$ cat src/rtl/ghash_pkg.sv
// Shared types and constants for the GHASH sequencing controller.
package ghash_pkg;

  localparam int GHASH_W     = 128;
  localparam int LEN_W       = 64;
  localparam int MUL_LAT_DEF = 4;

  // State encoding kept as plain constants for compatibility with older tooling.
  typedef logic [2:0] ghash_state_e;
  localparam ghash_state_e S_IDLE  = 3'd0;
  localparam ghash_state_e S_RUN   = 3'd1;
  localparam ghash_state_e S_ISSUE = 3'd2;
  localparam ghash_state_e S_WAIT  = 3'd3;
  localparam ghash_state_e S_LEN   = 3'd4;
  localparam ghash_state_e S_DONE  = 3'd5;

  // A byte count of 0 stands for a full 16-byte block.
  function automatic logic [LEN_W-1:0] nbytes_bits(input logic [4:0] nbytes);
    logic [LEN_W-1:0] n;
    n = (nbytes == 5'd0) ? LEN_W'(16) : LEN_W'(nbytes);
    return n << 3;
  endfunction

endpackage

$ cat src/rtl/ghash_len_ctr.sv
// AAD and ciphertext bit counters; forms the GHASH length block {aad_bits, ct_bits}.
module ghash_len_ctr
  import ghash_pkg::*;
(
  input  logic               clk,
  input  logic               rst,
  input  logic               clr,
  input  logic               inc,
  input  logic               aad,
  input  logic [4:0]         nbytes,
  output logic [GHASH_W-1:0] len_blk
);

  logic [LEN_W-1:0] aad_bits_q;
  logic [LEN_W-1:0] ct_bits_q;
  logic [LEN_W-1:0] add_bits;

  assign add_bits = nbytes_bits(nbytes);

  // NOTE: sequential state is written with <= only, so every register samples pre-edge values.
  always_ff @(posedge clk or posedge rst) begin
    if (rst) begin
      aad_bits_q <= '0;
      ct_bits_q  <= '0;
    end else if (clr) begin
      aad_bits_q <= '0;
      ct_bits_q  <= '0;
    end else if (inc) begin
      if (aad) aad_bits_q <= aad_bits_q + add_bits;
      else     ct_bits_q  <= ct_bits_q + add_bits;
    end
  end

  assign len_blk = {aad_bits_q, ct_bits_q};

endmodule

$ cat src/rtl/ghash_sched.sv
// Sequencer for the pipelined split GF(2^128) multiplier of the GHASH datapath.
// Define GHASH_LEN_BLOCK_EN to have the controller count lengths and issue the length block itself.
module ghash_sched
  import ghash_pkg::*;
#(
  parameter int DATA__WIDTH = GHASH_W,
  parameter int SPLIT_WIDTH = GHASH_W / 4,
  parameter int MUL_LAT     = MUL_LAT_DEF
) (
  input  logic                   clk,
  input  logic                   rst,
  input  logic [DATA__WIDTH-1:0] h_i,
  input  logic                   h_load_i,
  input  logic                   start_i,
  input  logic                   blk_valid_i,
  output logic                   blk_ready_o,
  input  logic [DATA__WIDTH-1:0] blk_i,
  input  logic                   blk_last_i,
  input  logic                   blk_aad_i,
  input  logic [4:0]             blk_nbytes_i,
  output logic [SPLIT_WIDTH-1:0] ha_o,
  output logic [SPLIT_WIDTH-1:0] hb_o,
  output logic [SPLIT_WIDTH-1:0] hc_o,
  output logic [SPLIT_WIDTH-1:0] hd_o,
  output logic [DATA__WIDTH-1:0] mul_a_o,
  output logic                   mul_flush_o,
  input  logic [DATA__WIDTH-1:0] mul_res_i,
  output logic                   hash_valid_o,
  input  logic                   hash_ready_i,
  output logic [DATA__WIDTH-1:0] hash_o
);

  localparam int CNT_W = $clog2(MUL_LAT + 2);

  ghash_state_e           state_q, state_d;
  logic [DATA__WIDTH-1:0] h_q, y_q, a_q;
  logic [CNT_W-1:0]       cnt_q;
  logic                   last_q;
  logic                   accept;
  logic                   prod_due;

  // A restart in the same cycle must not swallow a block the sequence is about to drop.
  assign blk_ready_o = (state_q == S_RUN) && !start_i;
  assign accept      = blk_valid_i && blk_ready_o;
  assign prod_due    = (state_q == S_WAIT) && (cnt_q == CNT_W'(MUL_LAT));
  assign mul_flush_o = start_i;

  assign ha_o = h_q[4*SPLIT_WIDTH-1 -: SPLIT_WIDTH];
  assign hb_o = h_q[3*SPLIT_WIDTH-1 -: SPLIT_WIDTH];
  assign hc_o = h_q[2*SPLIT_WIDTH-1 -: SPLIT_WIDTH];
  assign hd_o = h_q[SPLIT_WIDTH-1:0];

  assign hash_valid_o = (state_q == S_DONE);
  assign hash_o       = hash_valid_o ? y_q : '0;

`ifdef GHASH_LEN_BLOCK_EN
  logic [GHASH_W-1:0] len_blk;
  logic               len_q;

  ghash_len_ctr u_len_ctr (
    .clk     (clk),
    .rst     (rst),
    .clr     (start_i),
    .inc     (accept),
    .aad     (blk_aad_i),
    .nbytes  (blk_nbytes_i),
    .len_blk (len_blk)
  );

  always_ff @(posedge clk or posedge rst) begin
    if (rst)                    len_q <= 1'b0;
    else if (start_i)           len_q <= 1'b0;
    else if (state_q == S_LEN)  len_q <= 1'b1;
  end
`else
  logic unused_len_in;
  assign unused_len_in = ^{blk_aad_i, blk_nbytes_i};
`endif

  // NOTE: every always_comb output gets a default first so no path can infer a latch.
  always_comb begin
    mul_a_o = '0;
    if (state_q == S_ISSUE) mul_a_o = a_q;
`ifdef GHASH_LEN_BLOCK_EN
    if (state_q == S_LEN)   mul_a_o = len_blk ^ y_q;
`endif
  end

  always_comb begin
    state_d = state_q;
    if (start_i) begin
      state_d = S_RUN;
    end else begin
      case (state_q)
        S_IDLE:  state_d = S_IDLE;
        S_RUN:   if (blk_valid_i) state_d = S_ISSUE;
        S_ISSUE: state_d = S_WAIT;
        S_WAIT: begin
          if (prod_due) begin
`ifdef GHASH_LEN_BLOCK_EN
            if (len_q)       state_d = S_DONE;
            else if (last_q) state_d = S_LEN;
            else             state_d = S_RUN;
`else
            state_d = last_q ? S_DONE : S_RUN;
`endif
          end
        end
`ifdef GHASH_LEN_BLOCK_EN
        S_LEN:   state_d = S_WAIT;
`endif
        S_DONE:  if (hash_ready_i) state_d = S_IDLE;
        default: state_d = S_IDLE;
      endcase
    end
  end

  always_ff @(posedge clk or posedge rst) begin
    if (rst) begin
      state_q <= S_IDLE;
      h_q     <= '0;
      y_q     <= '0;
      a_q     <= '0;
      cnt_q   <= '0;
      last_q  <= 1'b0;
    end else begin
      state_q <= state_d;
      if (state_q == S_IDLE && h_load_i) h_q <= h_i;
      if (start_i) begin
        y_q    <= '0;
        cnt_q  <= '0;
        last_q <= 1'b0;
      end else begin
        if (accept) begin
          a_q    <= blk_i ^ y_q;
          last_q <= blk_last_i;
        end
        // The LEN cycle issues its operand directly, so it restarts the latency count like ISSUE.
        if (state_q == S_ISSUE || state_q == S_LEN) cnt_q <= CNT_W'(1);
        else if (state_q == S_WAIT)                 cnt_q <= cnt_q + CNT_W'(1);
        if (prod_due) y_q <= mul_res_i;
      end
    end
  end

endmodule

$ cat config.mk
export PLATFORM = ihp-sg13g2
export DESIGN_NAME = ghash_sched
export DESIGN_NICKNAME = d
export VERILOG_FILES = /design/src/rtl/ghash_pkg.sv /design/src/rtl/ghash_len_ctr.sv /design/src/rtl/ghash_sched.sv
export SDC_FILE = /design/constraint.sdc
export NUM_CORES = 1
export LEC_CHECK = 0
export BUFFER_PORTS_ARGS = -buffer_cell sg13g2_buf_4
export CAP_MARGIN = 5
export CORE_MARGIN = 20
export CORE_UTILIZATION = 46
export CTS_CLUSTER_SIZE = 6
export DETAILED_ROUTE_END_ITERATION = 10
export PLACE_DENSITY = 0.91
export SLEW_MARGIN = 15
export SYNTH_ARGS = -nofsm -noshare
export SYNTH_HDL_FRONTEND = slang
export SYNTH_SLANG_ARGS = --single-unit
$ cat constraint.sdc
create_clock -name clk -period 9.2 [get_ports clk]
set_clock_uncertainty 0.2 [all_clocks]
set_input_delay 1.84 -clock clk [delete_from_list [all_inputs] [get_ports clk]]
set_output_delay 1.84 -clock clk [all_outputs]
set_load 0.02 [all_outputs]
$ cat ihp-sg13g2_excerpts/config.mk
# Some lines of ihp-sg13g2/config.mk
# A value set with ?= is a default, which the design's own settings replace.
export DONT_USE_CELLS += \
sg13g2_lgcp_1 \
sg13g2_sighold \
sg13g2_slgcp_1 \
sg13g2_dfrbp_2
export MIN_ROUTING_LAYER    ?= Metal2
export MAX_ROUTING_LAYER    ?= Metal5
$ cat ihp-sg13g2_excerpts/tech.lef
# Some lines of ihp-sg13g2/lef/sg13g2_tech.lef
LAYER Metal2
  TYPE ROUTING ;
  DIRECTION VERTICAL ;
  PITCH 0.48 ;
  WIDTH 0.20 ;
END Metal2
LAYER Metal3
  TYPE ROUTING ;
  DIRECTION HORIZONTAL ;
  PITCH 0.42 ;
  WIDTH 0.20 ;
END Metal3
LAYER Metal4
  TYPE ROUTING ;
  DIRECTION VERTICAL ;
  PITCH 0.48 ;
  WIDTH 0.20 ;
END Metal4
LAYER Metal5
  TYPE ROUTING ;
  DIRECTION HORIZONTAL ;
  PITCH 0.42 ;
  WIDTH 0.20 ;
END Metal5
# Some lines of ihp-sg13g2/lef/sg13g2_stdcell.lef
SITE CoreSite
  CLASS CORE ;
  SIZE 0.48 BY 3.78 ;
END CoreSite
$ cat ihp-sg13g2_excerpts/setRC.tcl
# Some lines of ihp-sg13g2/setRC.tcl
# kohm/um and pF/um, for estimates until the routed wires are extracted.
set_layer_rc -layer Metal2 -resistance 2.53519E-03 -capacitance 1.69121E-04
set_layer_rc -layer Metal3 -resistance 1.54329E-03 -capacitance 1.82832E-04
set_layer_rc -layer Metal4 -resistance 6.31424E-04 -capacitance 1.66454E-04
set_layer_rc -layer Metal5 -resistance 6.84051E-04 -capacitance 8.57431E-05
set_wire_rc -signal -resistance 2.07259E-03 -capacitance 1.73072E-04
set_wire_rc -clock -resistance 2.48603E-03 -capacitance 1.44812E-04
$ cat ihp-sg13g2_excerpts/cells.lib
/* Excerpt of the cell library that the flow read, with its values unchanged. Cells: for some kinds
   of gate, the type with the most instances after synthesis (run 1). It also covers part of the
   worst setup path after layout (run 1). Some of that path's arcs have their delay table, in full.
   Further tables are examples, with their first few index points only. Everything else is left out.
   */
/* ihp-sg13g2/lib/sg13g2_stdcell_typ_1p20V_25C.lib */
library (sg13g2_stdcell_typ_1p20V_25C) {
  delay_model : table_lookup;
  capacitive_load_unit (1,pf);
  leakage_power_unit : "1pW";
  time_unit : "1ns";
  voltage_unit : "1V";
  nom_temperature : 25;
  nom_voltage : 1.2;
  operating_conditions (sg13g2_stdcell_typ_1p20V_25C) {
    process : 1;
    temperature : 25;
    voltage : 1.2;
  }
  lu_table_template (TIMING_DELAY_7x7ds1) {
    variable_1 : input_net_transition;
    variable_2 : total_output_net_capacitance;
  }
  power_lut_template (passive_POWER_7x1ds1) {
    variable_1 : input_transition_time;
  }
  cell (sg13g2_and2_1) {
    area : 9.072;
    cell_leakage_power : 137.61;
    pin (X) {
      direction : "output";
      function : "(A*B)";
      max_capacitance : 0.3;
    }
    pin (A) {
      direction : "input";
      capacitance : 0.00254256;
    }
    pin (B) {
      direction : "input";
      capacitance : 0.00253612;
    }
  }
  cell (sg13g2_buf_1) {
    area : 7.2576;
    pin (X) {
      direction : "output";
      function : "A";
      max_capacitance : 0.3;
      timing () {
        related_pin : "A";
        timing_sense : positive_unate;
        timing_type : combinational;
        cell_rise (TIMING_DELAY_7x7ds1) {
          index_1 ("0.0186, 0.0966, 0.174, 0.3294, 0.6408, 1.263, 2.5074");
          index_2 ("0.001, 0.0234, 0.039, 0.0648, 0.108, 0.18, 0.3");
          values ( \
            "0.0497009, 0.115315, 0.158891, 0.230819, 0.350969, 0.551218, 0.884669", \
            "0.0829743, 0.149228, 0.192875, 0.26469, 0.385024, 0.585176, 0.91895", \
            "0.103788, 0.170779, 0.214343, 0.286279, 0.406452, 0.606907, 0.940268", \
            "0.132908, 0.202704, 0.246186, 0.317797, 0.437829, 0.63809, 0.971759", \
            "0.172056, 0.249008, 0.292117, 0.363637, 0.483223, 0.683356, 1.01661", \
            "0.224761, 0.315172, 0.358203, 0.429152, 0.5489, 0.747993, 1.08054", \
            "0.295565, 0.406667, 0.45348, 0.525325, 0.64542, 0.845755, 1.1786" \
          );
        }
      }
    }
    pin (A) {
      direction : "input";
      capacitance : 0.00226339;
    }
  }
  cell (sg13g2_dfrbpq_1) {
    area : 48.9888;
    cell_leakage_power : 510.516;
    pin (Q) {
      direction : "output";
      function : "IQ";
      max_capacitance : 0.3;
      timing () {
        related_pin : "CLK";
        timing_sense : non_unate;
        timing_type : rising_edge;
        cell_fall (TIMING_DELAY_7x7ds1) {
          index_1 ("0.0186, 0.0966, 0.174, 0.3294, 0.6408, 1.263, 2.5074");
          index_2 ("0.001, 0.0234, 0.039, 0.0648, 0.108, 0.18, 0.3");
          values ( \
            "0.154285, 0.209118, 0.243731, 0.300859, 0.396453, 0.555453, 0.820278", \
            "0.191894, 0.246853, 0.281603, 0.338701, 0.434144, 0.593605, 0.857955", \
            "0.217177, 0.272107, 0.306819, 0.363899, 0.459339, 0.618299, 0.883161", \
            "0.253708, 0.308658, 0.343414, 0.400468, 0.495945, 0.654813, 0.919667", \
            "0.304544, 0.359502, 0.394272, 0.451322, 0.546755, 0.705678, 0.97054", \
            "0.373717, 0.428682, 0.463415, 0.520528, 0.615938, 0.774976, 1.03977", \
            "0.460282, 0.51517, 0.549932, 0.607023, 0.702482, 0.861511, 1.12629" \
          );
        }
      }
    }
    pin (CLK) {
      direction : "input";
      capacitance : 0.00276968;
      internal_power () {
        rise_power (passive_POWER_7x1ds1) {
          index_1 ("0.0186, 0.0966, 0.174");
          values ( \
            "0.0110468, 0.0106605, 0.0106869" \
          );
        }
      }
    }
    pin (D) {
      direction : "input";
      capacitance : 0.00141962;
    }
    pin (RESET_B) {
      direction : "input";
      capacitance : 0.00508666;
    }
    ff (IQ,IQN) {
      clear : "RESET_B'";
      clocked_on : "CLK";
      next_state : "D";
    }
  }
  cell (sg13g2_nand2_1) {
    area : 7.2576;
    cell_leakage_power : 81.2456;
    pin (Y) {
      direction : "output";
      function : "!(A*B)";
      max_capacitance : 0.3;
    }
    pin (A) {
      direction : "input";
      capacitance : 0.00288593;
    }
    pin (B) {
      direction : "input";
      capacitance : 0.00297812;
    }
  }
  cell (sg13g2_o21ai_1) {
    area : 9.072;
    cell_leakage_power : 126.64;
    pin (Y) {
      direction : "output";
      function : "!((A1+A2)*B1)";
      max_capacitance : 0.3;
    }
    pin (A1) {
      direction : "input";
      capacitance : 0.00337155;
    }
    pin (A2) {
      direction : "input";
      capacitance : 0.0033406;
    }
    pin (B1) {
      direction : "input";
      capacitance : 0.00320963;
    }
  }
}
The excerpt's cells in the synthesized netlist (run 1) --
Cells by type:
- dfrbpq_1 | count 391, area of all instances 19154.6 µm²
- nand2_1 | count 388, area of all instances 2815.9 µm²
- and2_1 | count 259, area of all instances 2349.6 µm²
- o21ai_1 | count 131, area of all instances 1188.4 µm²
- buf_1 | count 16, area of all instances 116.1 µm²
- other types (22) | count 527, area of all instances 8195.6 µm²
- all cells | count 1712, area of all instances 33820.3 µm²

Cell delays on the worst setup path of the routed design (run 1) --
With extracted wires. A load is pins plus wire; the timer also models wire resistance, so a delay can differ from the table's value at that load.
Start of the path: path type register to output, launch clock arrival 0.4008 ns
Arc by arc:
- dfrbpq_1 | pins CLK to Q, transitions rise to fall, input wire delay 0.0000 ns, input transition 0.0222 ns, fanout 8, load capacitance 0.0373 pF, arc delay 0.2416 ns, output arrival 0.6424 ns
- nand2b_2 | pins A_N to Y, transitions fall to fall, input wire delay 0.0002 ns, input transition 0.1194 ns, fanout 4, load capacitance 0.0239 pF, arc delay 0.1821 ns, output arrival 0.8248 ns
- nor2_1 | pins B to Y, transitions fall to rise, input wire delay 0.0003 ns, input transition 0.0948 ns, fanout 3, load capacitance 0.0218 pF, arc delay 0.1922 ns, output arrival 1.0172 ns
- buf_1 | pins A to X, transitions rise to rise, input wire delay 0.0004 ns, input transition 0.1996 ns, fanout 8, load capacitance 0.0520 pF, arc delay 0.2546 ns, output arrival 1.2722 ns
- buf_1 | pins A to X, transitions rise to rise, input wire delay 0.0024 ns, input transition 0.2167 ns, fanout 8, load capacitance 0.0362 pF, arc delay 0.2146 ns, output arrival 1.4892 ns
- buf_1 | pins A to X, transitions rise to rise, input wire delay 0.0011 ns, input transition 0.1536 ns, fanout 7, load capacitance 0.0294 pF, arc delay 0.1815 ns, output arrival 1.6718 ns
- buf_1 | pins A to X, transitions rise to rise, input wire delay 0.0005 ns, input transition 0.1260 ns, fanout 8, load capacitance 0.0281 pF, arc delay 0.1703 ns, output arrival 1.8426 ns
- buf_1 | pins A to X, transitions rise to rise, input wire delay 0.0006 ns, input transition 0.1210 ns, fanout 7, load capacitance 0.0244 pF, arc delay 0.1587 ns, output arrival 2.0019 ns
- buf_1 | pins A to X, transitions rise to rise, input wire delay 0.0002 ns, input transition 0.1060 ns, fanout 7, load capacitance 0.0256 pF, arc delay 0.1578 ns, output arrival 2.1598 ns
- and2_1 | pins B to X, transitions rise to rise, input wire delay 0.0002 ns, input transition 0.1106 ns, fanout 1, load capacitance 0.0073 pF, arc delay 0.1251 ns, output arrival 2.2852 ns
- buf_4 | pins A to X, transitions rise to rise, input wire delay 0.0001 ns, input transition 0.0431 ns, fanout 1, load capacitance 0.0302 pF, arc delay 0.1076 ns, output arrival 2.3928 ns
End of the path: data arrival time 2.3936 ns, required time 7.1600 ns, setup slack 4.7664 ns

==> results.sh, run 1 <==
export IMPL_finalSetupTns_ns=0
export IMPL_fanout_violations=1
export IMPL_grt_pass1_vias=16500
export IMPL_fmax_mhz=226
export IMPL_synth_ff_type="dfrbpq_1"
export IMPL_core_mm2=0.0727
export IMPL_numPortBuffers=777
export IMPL_cts_tree="built"
export IMPL_cts_buffers=83
export IMPL_taps=0
export IMPL_vias=17000
export IMPL_postPlaceCellArea_mm2=0.0441
export IMPL_synth_cells=1712
export IMPL_grt_overflow=0
export IMPL_maxSlewHeadroom=0.800
export IMPL_finalSetupViolCount=0
export IMPL_r2r_slack_ns=6.52
export IMPL_violations="fanout limit"
export IMPL_dp_hpwl_mm=85.9
export IMPL_synth_cell_types=27
export IMPL_max_vdd_ir_drop_mv=2.23
export IMPL_ant_nets=0
export IMPL_cap_violations=0
export IMPL_grtUsageTotal=0.142
export IMPL_post_cts_setup_buffers=0
export IMPL_synth_net_count=2109
export IMPL_p_per_area_mw_per_mm2=120
export IMPL_ctsHoldBuffers=0
export IMPL_place_congestion=0.635
export IMPL_drive_above_1_share=0.327
export IMPL_ys_seq_area_frac=0.566
export IMPL_ys_seq_elements=391
export IMPL_grt_pass1_wl_mm=153
export IMPL_start_util=0.465
export IMPL_post_route_min_period_ns=4.43
export IMPL_clk_pin_slew_ns=0.02
export IMPL_cp_arrival_ns=2.39
export IMPL_min_path_type="reg -> reg"
export IMPL_p_leak_uw=2.07
export IMPL_die_width_um=311
export IMPL_synth_warnings=1
export IMPL_run_status="finished, violations left"
export IMPL_hold_depth=2
export IMPL_syn_area_per_cell_um2=19.8
export IMPL_route_detailed_drc=0
export IMPL_fp_row_count=71
export IMPL_synth_area_leaders="dfrbpq_1, nand2_1, mux2_1"
export IMPL_yosysTopAreaCell="dfrbpq_1"
export IMPL_antenna_found_initial=0
export IMPL_fin_area_mm2=0.0485
export IMPL_ioPinCount=784
export IMPL_wl_metal4_mm=6.80
export IMPL_worst_pin_slew_ns=0.502
export IMPL_dr_wl_metal3_mm=45.1
export IMPL_rsz0062_at_grt="false"
export IMPL_period_share=0.482
export IMPL_cts_max_path_buffers=3
export IMPL_viasPerCell=6.30
export IMPL_grt_max_degree=17
export IMPL_drt_iter0_markers=1430
export IMPL_worstSetupPathType="reg -> out"
export IMPL_start_kind="register"
export IMPL_antenna_cells=0
export IMPL_cp_required_ns=7.16
export IMPL_routedWlPerCell_um=40.7
export IMPL_post_cts_resized=0
export IMPL_maxSlewViolCount=0
export IMPL_syn_to_final_growth_pct=43.5
export IMPL_hold_viol_final=0
export IMPL_netlist_area_mm2=0.0338
export IMPL_synth_top_area_frac=0.566
export IMPL_wl_mm=109
export IMPL_clock_latency_ns=0.41
export IMPL_dr_pass1_iters=5
export IMPL_dieArea_mm2=0.0968
export IMPL_worst_r2r_cell_count=9
export IMPL_endpoint_kind="output pin"
export IMPL_htreeDepth=4
export IMPL_cts_sinks=391
export IMPL_dieHeight_um=311
export IMPL_fin_nets=3074
export IMPL_cts_root_buf="buf_8"
export IMPL_crit_fanout=8
export IMPL_metal2_length_mm=57.5
-- registers in the layout, summed over array words and instances (netlist names) --
register	count
y_q	128
a_q	128
h_q	128
state_q	3
cnt_q	3
last_q	1
-- report_power, final --
group | switching (µW) | total (µW) | internal [µW]
Combinational | 396 | 818 | 421
Clock | 632 | 2150 | 1520
Sequential | 142 | 2870 | 2730
-- cell families (layout without fill, tap and decap cells) --
group           count (synthesis)  count (layout)  synth area share
compound gates                265             265            0.0715
buf+inv                       124            1103            0.0767
xor+xnor                      129             129            0.0554
simple gates                  673             673             0.160
mux                           130             130            0.0697
flops                         391             391             0.566
-- through the flow --
step	total power, µW	cells	utilization	hold WS, ns	setup slack, ns
2_1_floorplan	3250	1712	-	0.0614	0.374
3_3_place_gp	3620	2592	0.608	0.0705	4.91
3_5_place_dp	3660	2592	0.608	0.0749	4.90
4_1_cts	5830	2691	0.668	0.0812	4.72
5_1_grt	5960	2691	0.668	0.0947	4.50
6_report	5840	2691	0.668	0.0806	4.77
-- final timing paths --
path,to,from
worst max-delay path,mul_a_o[39],state_q[2]$_DFFE_PP0P_
worst min-delay path,a_q[54]$_DFFE_PP0P_,a_q[54]$_DFFE_PP0P_
worst min register to register,a_q[54]$_DFFE_PP0P_,a_q[54]$_DFFE_PP0P_
min in group asynchronous,h_q[56]$_DFFE_PP0P_,rst
max in group asynchronous,a_q[111]$_DFFE_PP0P_,rst
worst max register to register,h_q[47]$_DFFE_PP0P_,state_q[0]$_DFFE_PP0P_
-- cell usage after synthesis, types with 16 or more instances --
cell / number
a21oi_1: 130
dfrbpq_1: 391
buf_8: 36
nand2_1: 388
xnor2_1: 129
buf_4: 28
buf_16: 23
o21ai_1: 131
buf_1: 16
and2_1: 259
mux2_1: 130
buf_2: 18
-- critical path: stages (launching register included) --
cell and delay (ns):
dfrbpq_1 0.24, nand2b_2 0.18, nor2_1 0.19, buf_1 0.25
buf_1 0.21, buf_1 0.18, buf_1 0.17, buf_1 0.16
buf_1 0.16, and2_1 0.13, buf_4 0.11
-- final cells by class --
cell class / count / area [µm²]
fill: 2995 / 24100
sequential: 391 / 19200
timing repair buffer: 1001 / 12900
multi-input combinational: 1197 / 12100
clock buffer: 97 / 4380
clock inverter: 2 / 16.3
inverter: 3 / 16.3
-- cell usage in the layout (no fill, tap or decap), types with 2 or more instances in the layout --
cell	count
nor3_1	3
and2_1	259
nand2_1	388
nand3_1	2
xnor2_1	129
mux2_1	130
nor2b_1	4
buf_4	777
inv_1	4
nor2_1	5
dfrbpq_1	391
o21ai_1	131
a21oi_1	130
nand2b_2	2
a22oi_1	2
buf_16	96
buf_1	224
nand2b_1	5
-- layer usage --
metal | GRT usage | part of all wire | up-vias
Metal2 | 0.370 | 0.53 | 8304
Metal4 | 0.00874 | 0.062 | 6
Metal3 | 0.208 | 0.41 | 807
Metal5 | 0 | 0.00023 | -
Metal1 | - | - | 7843
No activity file was read; power rests on OpenSTA's default activity.
==> run 2, diff against run 1 <==
clock period = 3.7 ns   (was 9.2 ns; I/O delays follow)
==> run 2 against run 1 <==
The run still ends with fanout limit unresolved. Sequential cell count is the same. Global-route usage is 0.52 points higher. Setup slack got worse by 4.1 ns. Clock-buffer cell count is the same. Wire length increased by 2.9%. Cell count up 0.85%. Sequential power rose by 150%. Largest power group unchanged.
==> results.sh, run 2 (same netlist as run 1, synthesis figures left out) <==
export IMPL_fin_area_mm2=0.0488
export IMPL_hold_viol_final=0
export IMPL_grt_pass1_wl_mm=158
export IMPL_period_share=0.817
export IMPL_vias=17400
export IMPL_postPlaceCellArea_mm2=0.0444
export IMPL_endpoint_kind="output pin"
export IMPL_hold_depth=2
export IMPL_violations="fanout limit"
export IMPL_ctsHoldBuffers=0
export IMPL_cts_root_buf="buf_8"
export IMPL_worst_pin_slew_ns=0.583
export IMPL_grtUsageTotal=0.148
export IMPL_dp_hpwl_mm=87.3
export IMPL_maxSlewViolCount=0
export IMPL_final_cell_mix="buf_4, dfrbpq_1, nand2_1"
export IMPL_hold_end="a_q[21]$_DFFE_PP0P_"
export IMPL_rsz0062_at_grt="false"
export IMPL_cp_required_ns=2.76
export IMPL_fp_row_count=71
export IMPL_clock_latency_ns=0.41
export IMPL_ant_nets=0
export IMPL_fin_hold_ws_ns=0.0803
export IMPL_worst_r2r_cell_count=7
export IMPL_numPortBuffers=777
export IMPL_grt_pass1_vias=17100
export IMPL_cts_tree="built"
export IMPL_max_vdd_ir_drop_mv=5.48
export IMPL_htreeDepth=4
export IMPL_finalSetupViolCount=0
export IMPL_post_cts_resized=0
export IMPL_cts_max_path_buffers=3
export IMPL_clk_pin_slew_ns=0.02
export IMPL_r2r_slack_ns=1.65
export IMPL_drive_above_1_share=0.329
export IMPL_worstSetupPathType="reg -> out"
export IMPL_ioPinCount=784
export IMPL_die_width_um=311
export IMPL_start_util=0.465
export IMPL_viasPerCell=6.39
export IMPL_post_cts_setup_buffers=0
export IMPL_syn_to_final_growth_pct=44.2
export IMPL_p_per_area_mw_per_mm2=299
export IMPL_post_route_min_period_ns=3.02
export IMPL_wl_mm=113
export IMPL_drt_iter0_markers=1328
export IMPL_start_kind="register"
export IMPL_routedWlPerCell_um=41.5
export IMPL_r2r_end="a_q[97]$_DFFE_PP0P_"
export IMPL_dieArea_mm2=0.0968
export IMPL_grt_max_degree=17
export IMPL_cts_buffers=83
export IMPL_finalSetupTns_ns=0
export IMPL_r2r_start="state_q[0]$_DFFE_PP0P_"
export IMPL_run_status="finished, violations left"
export IMPL_cap_violations=0
export IMPL_hold_start="a_q[21]$_DFFE_PP0P_"
export IMPL_antenna_cells=0
export IMPL_p_leak_uw=2.07
export IMPL_cp_arrival_ns=2.08
export IMPL_dr_pass1_iters=5
export IMPL_fmax_mhz=331
export IMPL_antenna_found_initial=0
export IMPL_fin_nets=3097
export IMPL_layout_commonest_cell="buf_4"
export IMPL_cts_sinks=391
export IMPL_fanout_violations=1
export IMPL_min_path_type="reg -> reg"
export IMPL_route_detailed_drc=0
export IMPL_place_congestion=0.625
export IMPL_grt_overflow=0
export IMPL_crit_fanout=8
export IMPL_nFillCells=2912
export IMPL_core_mm2=0.0727
export IMPL_top_regs="a_q (128), h_q (128), y_q (128)"
export IMPL_dieHeight_um=311
export IMPL_maxSlewHeadroom=0.767
export IMPL_taps=0
## run 2: cell count changes in the layout (fill, tap and decap cells not counted), sizes merged
cell  before   now
buf     1098  1121
## run 2: how the worst max path moves through the flow
stage,start,end,slack (ns),depth (start not counted)
floorplan,rst,a_q[0]$_DFFE_PP0P_,0.86,1
global placement,state_q[2]$_DFFE_PP0P_,mul_a_o[71],1.14,7
detailed placement,state_q[2]$_DFFE_PP0P_,mul_a_o[70],1.07,7
CTS,state_q[2]$_DFFE_PP0P_,mul_a_o[42],0.57,7
global route,state_q[2]$_DFFE_PP0P_,mul_a_o[42],0.41,7
finish,state_q[2]$_DFFE_PP0P_,mul_a_o[42],0.68,7
## run 2: layer usage
layer	GRT usage	routed length, µm	vias to the layer above
Metal1	-	-	7890
Metal5	0	3	-
Metal4	0.0124	7710	2
Metal2	0.383	58800	8556
Metal3	0.214	46100	904
## run 2: power breakdown
part | total [µW] | switching (µW) | internal [µW]
Sequential | 7150 | 361 | 6790
Clock | 5390 | 1610 | 3780
Combinational | 2060 | 1010 | 1050
Total | 14600 | 2980 | 11600
## run 2: critical path, stage by stage, from the launching register on
cell      delay, ns
dfrbpq_1       0.23
nand2b_2       0.16
nor2_1         0.40
buf_2          0.23
buf_2          0.15
buf_1          0.21
and2_1         0.16
buf_4          0.12
## run 2: layout make-up
cell class / count / area (µm²) / area share
Timing Repair Buffer: 1024 / 13100 / 0.269
Sequential cell: 391 / 19200 / 0.393
Multi-Input combinational cell: 1197 / 12100 / 0.248
Clock buffer: 97 / 4380 / 0.0898
Inverter: 3 / 21.8 / 0.000447
Clock inverter: 2 / 16.3 / 0.000335
## run 2: per-stage QoR
stage / std cells / setup slack (ns) / power (µW) / util
2_1_floorplan: 1712 / 0.863 / 7960 / -
3_3_place_gp: 2615 / 1.14 / 9010 / 0.611
3_5_place_dp: 2615 / 1.07 / 9100 / 0.611
4_1_cts: 2714 / 0.573 / 14500 / 0.671
5_1_grt: 2714 / 0.414 / 14900 / 0.671
6_report: 2714 / 0.676 / 14600 / 0.671
==> run 3, diff against run 2 <==
clock period = 2.6 ns   (was 3.7 ns; I/O delays follow)
==> run 3 against run 2 <==
The flow still finishes with violations (fanout limit). Via count down 0.66%. Wire length down 0.87%. Worst hold slack better by 0.0016 ns. Largest cell class unchanged.
==> results.sh, run 3 (same netlist as run 1, synthesis figures left out) <==
export IMPL_run_status="finished, violations left"
export IMPL_violations="fanout limit"
export IMPL_p_clk_frac=0.369
export IMPL_regArea_mm2=0.0192
export IMPL_combPwrFrac=0.141
export IMPL_ctsHoldBuffers=0
export IMPL_taps=0
export IMPL_endpoint_kind="output pin"
export IMPL_dieArea_mm2=0.0968
export IMPL_cap_violations=0
export IMPL_fmax_mhz=421
export IMPL_grt_pass1_wl_mm=156
export IMPL_drive_above_1_share=0.335
export IMPL_p_sw_frac=0.203
export IMPL_wl_mm=112
export IMPL_max_stage_delay_ns=0.23
export IMPL_start_kind="register"
export IMPL_power_total_uw=20700
export IMPL_wl_metal4_mm=7.17
export IMPL_cts_root_buf="buf_8"
export IMPL_p_int_uw=16500
export IMPL_max_vdd_ir_drop_mv=11.9
export IMPL_nFillCells=2898
export IMPL_metal2_length_mm=58.2
export IMPL_hold_viol_final=0
export IMPL_final_cell_mix="buf_4, dfrbpq_1, nand2_1"
export IMPL_top_regs="a_q (128), h_q (128), y_q (128)"
export IMPL_antenna_cells=0
export IMPL_antenna_found_initial=0
export IMPL_die_width_um=311
export IMPL_finalSetupTns_ns=0
export IMPL_dp_hpwl_mm=87.1
export IMPL_grtUsageTotal=0.145
export IMPL_maxSlewViolCount=0
export IMPL_crit_chain="nand2b_2 > nor2_2 > buf_4 > buf_1 > buf_1 > and2_1 > buf_4"
export IMPL_vias=17200
export IMPL_routedWlPerCell_um=40.9
export IMPL_worst_pin_slew_ns=0.435
export IMPL_grt_overflow=0
export IMPL_seq_power_share=0.490
export IMPL_grt_max_degree=17
export IMPL_fin_hold_ws_ns=0.0819
export IMPL_dr_pass1_iters=5
export IMPL_layout_commonest_cell="buf_4"
export IMPL_crit_fanout=8
export IMPL_start_util=0.465
export IMPL_period_share=0.914
export IMPL_worstSetupPathType="reg -> out"
export IMPL_cp_required_ns=1.88
export IMPL_numPortBuffers=777
export IMPL_multi_input_area_mm2=0.0121
export IMPL_post_route_min_period_ns=2.38
export IMPL_p_per_area_mw_per_mm2=423
export IMPL_place_congestion=0.634
export IMPL_clock_latency_ns=0.40
export IMPL_route_detailed_drc=0
export IMPL_ant_nets=0
export IMPL_grt_pass1_vias=16800
export IMPL_dieHeight_um=311
export IMPL_htreeDepth=4
export IMPL_syn_to_final_growth_pct=45.0
export IMPL_fin_nets=3114
export IMPL_cts_buffers=83
export IMPL_finalSetupViolCount=0
export IMPL_maxSlewHeadroom=0.826
export IMPL_clk_pin_slew_ns=0.02
export IMPL_cts_sinks=391
export IMPL_r2r_slack_ns=0.69
export IMPL_fp_row_count=71
export IMPL_p_leak_uw=2.05
export IMPL_fanout_violations=1
export IMPL_ioPinCount=784
export IMPL_cp_arrival_ns=1.66
export IMPL_rsz0062_at_grt="false"
export IMPL_cp_slowest_cell="dfrbpq_1"
export IMPL_drt_iter0_markers=1266
export IMPL_p_switching_uw=4210
export IMPL_cts_max_path_buffers=3
export IMPL_dr_wl_metal3_mm=46.2
export IMPL_viasPerCell=6.31
export IMPL_cts_tree="built"
export IMPL_core_mm2=0.0727
export IMPL_min_path_type="reg -> reg"
run 3: cell count changes in the layout (fill, tap and decap cells not counted):
cell | before | now
buf_16 | 96 | 97
buf_4 | 779 | 782
buf_8 | 2 | 5
nor2_1 | 5 | 4
nor2_2 | 1 | 2
and2_2 | 0 | 1
buf_1 | 236 | 231
inv_8 | 0 | 1
and2_1 | 259 | 258
inv_4 | 2 | 1
buf_2 | 8 | 23
run 3: power by group through the flow:
stage	clock network [µW]	registers [µW]	logic [µW]
2_1_floorplan	0	10400	935
3_3_place_gp	0	10100	2740
3_5_place_dp	0	10100	2820
4_1_cts	7620	10100	2920
5_1_grt	7860	10200	3080
6_report	7650	10200	2940
run 3: timing repair:
action,CTS,global route
setup endpoints to repair,107,64
gates cloned,0,0
setup buffers,0,2
gates resized for setup,4,3
run 3: final cells by class:
| cell class | count | area share |
|---|---|---|
| inverters | 3 | 0.000592 |
| clock buffers | 97 | 0.0893 |
| repair buffers | 1041 | 0.273 |
| flip-flops and latches | 391 | 0.391 |
| multi-input cells | 1197 | 0.246 |
| clock inverters | 2 | 0.000333 |
run 3: routing by layer:
metal   GRT usage  vias up  share of wire
Metal1          -     7932              -
Metal2      0.376     8472           0.52
Metal3      0.212      829           0.41
Metal4     0.0125        4          0.064
Metal5          0        -        0.00060
run 3: metrics by stage:
stage | setup slack, ns | util | cells | cell area, µm²
6_report | 0.223 | 0.675 | 2731 | 49000
5_1_grt | 0.0525 | 0.675 | 2731 | 49000
4_1_cts | 0.0259 | 0.674 | 2729 | 49000
3_5_place_dp | 0.260 | 0.613 | 2630 | 44600
3_3_place_gp | 0.356 | 0.613 | 2630 | 44600
2_1_floorplan | 0.814 | - | 1712 | 33800
run 3: worst max-delay path: cells and delay by family (launching register included):
kind | cells | cell delay, ns
flops | 1 | 0.23
simple gates | 3 | 0.42
buf+inv | 4 | 0.61
run 3: final timing paths:
check                                        from              endpoint  cells past startpoint
hold / removal                a_q[28]$_DFFE_PP0P_   a_q[28]$_DFFE_PP0P_                      2
hold reg to reg               a_q[28]$_DFFE_PP0P_   a_q[28]$_DFFE_PP0P_                      2
setup / recovery           state_q[2]$_DFFE_PP0P_          mul_a_o[110]                      7
setup reg to reg           state_q[2]$_DFFE_PP0P_    y_q[7]$_DFFE_PP0P_                      7
min in group asynchronous                     rst   h_q[52]$_DFFE_PP0P_                      3
max in group asynchronous                     rst  h_q[122]$_DFFE_PP0P_                      6
